`config.mk`:
```
export PLATFORM = ihp-sg13g2
export DESIGN_NAME = rv_plic_intr_coalesce
export DESIGN_NICKNAME = d
export VERILOG_FILES = /design/src/rtl/rv_plic_intr_coalesce_pkg.sv /design/src/rtl/rv_plic_intr_coalesce_chan.sv /design/src/rtl/rv_plic_intr_coalesce.sv
export SDC_FILE = /design/constraint.sdc
export NUM_CORES = 2
export LEC_CHECK = 0
export BUFFER_PORTS_ARGS = -buffer_cell sg13g2_buf_2
export CORE_MARGIN = 17
export CORE_UTILIZATION = 50
export DETAILED_ROUTE_END_ITERATION = 16
export PLACE_DENSITY = 0.7
export SLEW_MARGIN = 20
export SYNTH_ARGS = -nofsm -noshare
export SYNTH_HDL_FRONTEND = slang
export SYNTH_HIERARCHICAL = 1
export SYNTH_SLANG_ARGS = --single-unit
```
`constraint.sdc`:
```
create_clock -name clk_i -period 1.5 [get_ports clk_i]
set_input_delay 0.15 -clock clk_i [delete_from_list [all_inputs] [get_ports clk_i]]
set_output_delay 0.15 -clock clk_i [all_outputs]
set_load 0.02 [all_outputs]
```
`src/rtl/rv_plic_intr_coalesce_pkg.sv`:
```
// rv_plic_intr_coalesce_pkg: shared channel state encoding and default
// widths for the PLIC interrupt-source coalescer.
package rv_plic_intr_coalesce_pkg;

   // Per-channel state. IDLE waits for the first event of a window, ACCUM
   // counts events and cycles, FIRE holds the level until acknowledged.
   typedef enum logic [1:0] {
      CoalIdle  = 2'd0,
      CoalAccum = 2'd1,
      CoalFire  = 2'd2
   } coal_state_e;

   // Default event-counter / threshold width.
   localparam int unsigned CoalCntWDef = 8;

   // Default timeout-counter / timeout-value width.
   localparam int unsigned CoalTmrWDef = 16;

endpackage : rv_plic_intr_coalesce_pkg

```
`src/rtl/rv_plic_intr_coalesce_chan.sv`:
```
// rv_plic_intr_coalesce_chan: one interrupt-source channel. Detects rising
// edges on its event line, accumulates them in a window and raises a level
// interrupt when the count threshold or the window timeout is reached. The
// level is held until a clear pulse acknowledges it.
module rv_plic_intr_coalesce_chan
   import rv_plic_intr_coalesce_pkg::*;
#(
   parameter int unsigned CntW = CoalCntWDef,
   parameter int unsigned TmrW = CoalTmrWDef
) (
   input  logic            i_clk,
   input  logic            i_rst,
   input  logic            i_evt,
   input  logic            i_en,
   input  logic [CntW-1:0] i_thresh,
   input  logic [TmrW-1:0] i_timeout,
   input  logic            i_clr,
   output logic            o_intr,
   output logic            o_ovf
);

   localparam logic [CntW-1:0] CntMax = '1;
   localparam logic [TmrW-1:0] TmrMax = '1;

   // Saturating increment of the event counter.
   function automatic logic [CntW-1:0] cnt_sat_inc(input logic [CntW-1:0] v);
      return (v == CntMax) ? v : v + CntW'(1);
   endfunction

   // Saturating increment of the window timer.
   function automatic logic [TmrW-1:0] tmr_sat_inc(input logic [TmrW-1:0] v);
      return (v == TmrMax) ? v : v + TmrW'(1);
   endfunction

   logic            r_evt_q;
   coal_state_e     r_state;
   logic [CntW-1:0] r_cnt;
   logic [TmrW-1:0] r_tmr;
   logic            r_ovf;

   coal_state_e     w_state_n;
   logic [CntW-1:0] w_cnt_n;
   logic [TmrW-1:0] w_tmr_n;
   logic            w_ovf_n;

   logic            w_edge;
   logic            w_first_fire;
   logic            w_tmr_hit;
   logic [CntW-1:0] w_cnt_acc;

   // A held-high event line counts only once.
   assign w_edge = i_evt & ~r_evt_q;

   // A window opened with threshold 0 or 1 is already complete.
   assign w_first_fire = (i_thresh <= CntW'(1));

   // Timer compare is done one bit wider so a saturated timer never
   // wraps around into a false match.
   assign w_tmr_hit = (i_timeout != '0) &&
                      (({1'b0, r_tmr} + (TmrW+1)'(1)) == {1'b0, i_timeout});

   // Count including the event sampled this cycle.
   assign w_cnt_acc = w_edge ? cnt_sat_inc(r_cnt) : r_cnt;

   // State, counters and edge history register.
   always_ff @(posedge i_clk) begin
      if (i_rst) begin
         r_evt_q <= 1'b0;
         r_state <= CoalIdle;
         r_cnt   <= '0;
         r_tmr   <= '0;
         r_ovf   <= 1'b0;
      end else begin
         r_evt_q <= i_evt;
         r_state <= w_state_n;
         r_cnt   <= w_cnt_n;
         r_tmr   <= w_tmr_n;
         r_ovf   <= w_ovf_n;
      end
   end

   // Next-state and counter update for the coalescing window.
   always_comb begin
      w_state_n = r_state;
      w_cnt_n   = r_cnt;
      w_tmr_n   = r_tmr;
      w_ovf_n   = r_ovf;

      if (!i_en) begin
         w_state_n = CoalIdle;
         w_cnt_n   = '0;
         w_tmr_n   = '0;
         w_ovf_n   = 1'b0;
      end else begin
         unique case (r_state)
            CoalIdle: begin
               if (w_edge) begin
                  w_cnt_n   = CntW'(1);
                  w_tmr_n   = '0;
                  w_state_n = w_first_fire ? CoalFire : CoalAccum;
               end
            end

            CoalAccum: begin
               w_cnt_n = w_cnt_acc;
               w_tmr_n = tmr_sat_inc(r_tmr);
               // ">=" so a threshold lowered below the current count fires.
               if ((w_cnt_acc >= i_thresh) || w_tmr_hit) begin
                  w_state_n = CoalFire;
               end
            end

            CoalFire: begin
               if (i_clr) begin
                  // Acknowledge wins; a coincident event opens a new window.
                  w_ovf_n = 1'b0;
                  if (w_edge) begin
                     w_cnt_n   = CntW'(1);
                     w_tmr_n   = '0;
                     w_state_n = w_first_fire ? CoalFire : CoalAccum;
                  end else begin
                     w_cnt_n   = '0;
                     w_tmr_n   = '0;
                     w_state_n = CoalIdle;
                  end
               end else if (w_edge) begin
                  if (r_cnt == CntMax) begin
                     w_ovf_n = 1'b1;
                  end else begin
                     w_cnt_n = r_cnt + CntW'(1);
                  end
               end
            end

            default: begin
               w_state_n = CoalIdle;
               w_cnt_n   = '0;
               w_tmr_n   = '0;
               w_ovf_n   = 1'b0;
            end
         endcase
      end
   end

   assign o_intr = (r_state == CoalFire);
   assign o_ovf  = r_ovf;

endmodule : rv_plic_intr_coalesce_chan

```
`src/rtl/rv_plic_intr_coalesce.sv`:
```
// rv_plic_intr_coalesce: converts raw peripheral event pulses into coalesced
// level interrupts for the PLIC source inputs, one channel per source.
// Optional build macro RV_PLIC_INTR_COAL_SYNC_EN inserts a 2-flop
// synchronizer on every event line (for asynchronous peripherals), adding
// two cycles of event-to-interrupt latency.
module rv_plic_intr_coalesce
   import rv_plic_intr_coalesce_pkg::*;
#(
   parameter int unsigned NumSrc = 32,
   parameter int unsigned CntW   = CoalCntWDef,
   parameter int unsigned TmrW   = CoalTmrWDef
) (
   input  logic              clk_i,
   input  logic              rst_i,
   input  logic [NumSrc-1:0] evt_i,
   input  logic [NumSrc-1:0] en_i,
   input  logic [CntW-1:0]   thresh_i,
   input  logic [TmrW-1:0]   timeout_i,
   input  logic [NumSrc-1:0] clr_i,
   output logic [NumSrc-1:0] intr_src_o,
   output logic [NumSrc-1:0] ovf_o
);

   logic [NumSrc-1:0] w_evt;

`ifdef RV_PLIC_INTR_COAL_SYNC_EN
   logic [NumSrc-1:0] r_sync_p0;
   logic [NumSrc-1:0] r_sync_p1;

   // Two-flop synchronizer bringing asynchronous event lines into clk_i.
   always_ff @(posedge clk_i) begin
      if (rst_i) begin
         r_sync_p0 <= '0;
         r_sync_p1 <= '0;
      end else begin
         r_sync_p0 <= evt_i;
         r_sync_p1 <= r_sync_p0;
      end
   end

   assign w_evt = r_sync_p1;
`else
   assign w_evt = evt_i;
`endif

   for (genvar g = 0; g < NumSrc; g++) begin : g_chan
      rv_plic_intr_coalesce_chan #(
         .CntW (CntW),
         .TmrW (TmrW)
      ) u_chan (
         .i_clk     (clk_i),
         .i_rst     (rst_i),
         .i_evt     (w_evt[g]),
         .i_en      (en_i[g]),
         .i_thresh  (thresh_i),
         .i_timeout (timeout_i),
         .i_clr     (clr_i[g]),
         .o_intr    (intr_src_o[g]),
         .o_ovf     (ovf_o[g])
      );
   end

endmodule : rv_plic_intr_coalesce

```
==> flow_summary.toml <==
[floorplan]
die_y_microns = 557
taps = 0
die_x_microns = 557
die_area_sq_mm = 0.310
pin_count = 186
rows = 137
initial_core_util = 0.505
core_area_sq_mm = 0.270

[route]
drc = 0
drt_wl_total_microns = 370000
vias = 94000
vias_per_cell = 6.41
routedWlPerCell_microns = 25.2
first_pass_iters = 5
drt_iter0_markers = 7595
ant_nets = 0

[sta]
drv_fanout = 2
setup_slack_ps = -208
rsz0062_at_grt = "yes"
slew_viol_final = 0
fin_crit_ps = 1710
clock.fmax_mhz = 585
hold_violations = 0
finClkSkew_ps = 13.8
post-route-period-util = 1.14
max_slew_margin = 0.832
tightest_slew_ps = 422
setup_violations = 258

[power]
leakage_uw = 6.52
p_int_uw = 48800
p_comb_frac = 0.136
netSwitchingFraction = 0.200
clock_power_share = 0.327
vdd_drop_max_uv = 17900
pwr_density_cell_mw_per_mm2 = 333
seqPwrFrac = 0.537
switchingPower_uw = 12200

[placed_design]
place_hpwl_microns = 290000
place.gp.congestion = 0.499
portBuffers = 185
dp_cells = 14000

[outcome]
status = "complete, but fails checks"
violations = "max-fanout violations, negative setup slack"

[logic_synthesis]
synth_top_area_frac = 0.322
synth_mux_area_frac = 0.0181
synthSimpleGateAreaFrac = 0.379
synth_xor_area_frac = 0.0427
postSynthCellCount = 10500
ys.flop_type = "dfrbpq_1"
synth_compound_gate_area_share = 0.190
syn_area_sq_mm = 0.137
synth_cell_types = 37
synth_area_leaders = "dfrbpq_1 (32%), o21ai_1 (6.4%), nor2_1 (6.1%)"
synth.largest_area_cell = "dfrbpq_1"
yosys_warnings = 35
synth_comb_area_leader = "simple AND/OR/NAND/NOR gates"
syn_area_per_cell_sq_um = 13.0
ys_seq_elements = 896
ys_seq_area_frac = 0.322

[cts]
clk_latency_ps = 380
clockBufferDepth = 3
cts_made_buffers = 129
clock-sinks = 896
cts_tree = "done"
htreeDepth = 4
clkTransAtPathRegs_ps = 30
root_buffer = "buf_16"

[min_path]
holdPathStages = 4
hold_path_class = "in2reg"

[critical_path]
critPathCaptureType = "register"
worstPathRequired_ps = 1770
cp-start-kind = "register"
worstPathArrival_ps = 1970
crit_type = "reg2reg"
rr_worst_depth = 10
cp_max_fo = 5

[grt]
grt_first_pass_wirelength_microns = 568000
grt_pass1_vias = 86700
grt_max_degree = 17
grt.total_usage = 0.146
grt-ovfl-total = 0
antenna_found_initial = 2

[layout]
finalNonFillerCells = 14700
final_nets = 14800
post-route-util = 0.678
drive_gt1_frac = 0.135
area_growth_pct = 34.4

[job]
cap_violations = 0
[synthesized netlist by cell type (230+ instances only)]
| master | count |
|---|---|
| nand4_1 | 394 |
| nand2_1 | 753 |
| nand3_1 | 260 |
| a21oi_1 | 718 |
| a22oi_1 | 408 |
| inv_1 | 572 |
| nor2b_1 | 439 |
| nand3b_1 | 246 |
| nor2_1 | 1139 |
| o21ai_1 | 970 |
| nor4_1 | 385 |
| nor3_1 | 588 |
| dfrbpq_1 | 896 |
| xor2_1 | 230 |
| and2_1 | 244 |
| nand2b_1 | 508 |
[placed cells by master, fill, tap and decap left out, types with 83 or more instances in the layout]
cell / instances
a21o_1: 208
a21oi_1: 666
a21oi_2: 83
a221oi_1: 214
a22oi_1: 408
and2_1: 207
and3_1: 125
buf_1: 2229
buf_16: 182
buf_2: 711
buf_4: 179
buf_8: 277
dfrbpq_1: 786
dfrbpq_2: 110
dlygate4sd3_1: 88
inv_1: 572
mux2_1: 136
nand2_1: 723
nand2b_1: 454
nand3_1: 260
nand3b_1: 246
nand4_1: 394
nor2_1: 1091
nor2b_1: 394
nor3_1: 533
nor3_2: 95
nor4_1: 319
nor4_2: 103
o21ai_1: 970
or2_1: 127
or3_1: 85
or4_1: 138
tiehi: 896
xnor2_1: 172
xor2_1: 230
[registers in the layout, indices dropped and copies added, names as in the netlist]
signal                 cells
g_chan.u_chan/r_tmr      512
g_chan.u_chan/r_cnt      256
g_chan.u_chan/r_evt_q     32
g_chan.u_chan/r_state     64
g_chan.u_chan/o_ovf       32
[metrics by stage]
stage | setup TNS, ps | power [uW] | cell area [sq um] | worst slack [ps] | hold WS [ps]
finish | -14730 | 61100 | 183000 | -208 | 121
global route | -51490 | 62800 | 183000 | -319 | 8.28
CTS | -5790 | 60500 | 179000 | -175 | 0.289
detailed placement | -36330 | 40400 | 169000 | -507 | 286
global placement | -24210 | 40200 | 169000 | -433 | 283
floorplan | -1150 | 36600 | 143000 | -50.2 | 203
[routing by layer]
metal | vias up | GRT usage | routed length (microns)
Metal5 | - | 0 | 766
Metal4 | 85 | 0.00985 | 30100
Metal3 | 5033 | 0.223 | 156000
Metal1 | 46200 | - | -
Metal2 | 42700 | 0.363 | 184000
[power by group through the flow]
stage | logic [uW] | clock network [uW] | registers [uW]
floorplan | 3600 | 0 | 33000
CTS | 7670 | 20100 | 32800
global placement | 7220 | 0 | 33000
global route | 9030 | 21000 | 32800
finish | 8330 | 20000 | 32800
detailed placement | 7400 | 0 | 33000
[worst paths after layout]
path | endpoint | start | slack [ps]
max | g_chan[24].u_chan/r_state[1]$_SDFFE_PP0P_ | g_chan[24].u_chan/r_tmr[3]$_SDFFE_PP0P_ | -210
min | g_chan[28].u_chan/r_tmr[15]$_SDFFE_PP0P_ | en_i[28] | 120
max reg2reg | g_chan[24].u_chan/r_state[1]$_SDFFE_PP0P_ | g_chan[24].u_chan/r_tmr[3]$_SDFFE_PP0P_ | -210
min reg2reg | g_chan[16].u_chan/o_ovf$_SDFFE_PP0P_ | g_chan[16].u_chan/o_ovf$_SDFFE_PP0P_ | 290
[worst max-delay path, cell delays in order (launching register included)]
cell and delay [ps]:
dfrbpq_1 190, nand4_1 170, buf_8 130, nor4_2 190, buf_2 160, nand2_2 40
nand4_1 60, nand4_1 150, o21ai_1 260, a21o_1 160, and2_1 90
[repair_timing]
item | CTS | global route
hold endpoints to repair | 115 | 0
hold buffers | 88 | 0
pin swaps | 362 | 568
setup buffers | 246 | 207
setup endpoints to repair | 418 | 510
gates resized for setup | 293 | 527
[cell type report]
class | count | area, sq um
flip-flops and latches | 896 | 44100
multi-input cells | 8639 | 88200
clock buffers | 129 | 5850
tie cells | 896 | 6500
repair buffers | 3537 | 35600
diodes | 8 | 43.5
inverters | 573 | 3120
fillers | 13600 | 87000
[logic make-up (layout without fill, tap and decap cells)]
group,after synthesis,after routing
flops,896,896
compound gates,2551,2551
simple gates,5550,5550
mux,136,136
xor+xnor,402,402
buf+inv,936,4239
other cells,32,904
Power figures use the tool's default switching activity.
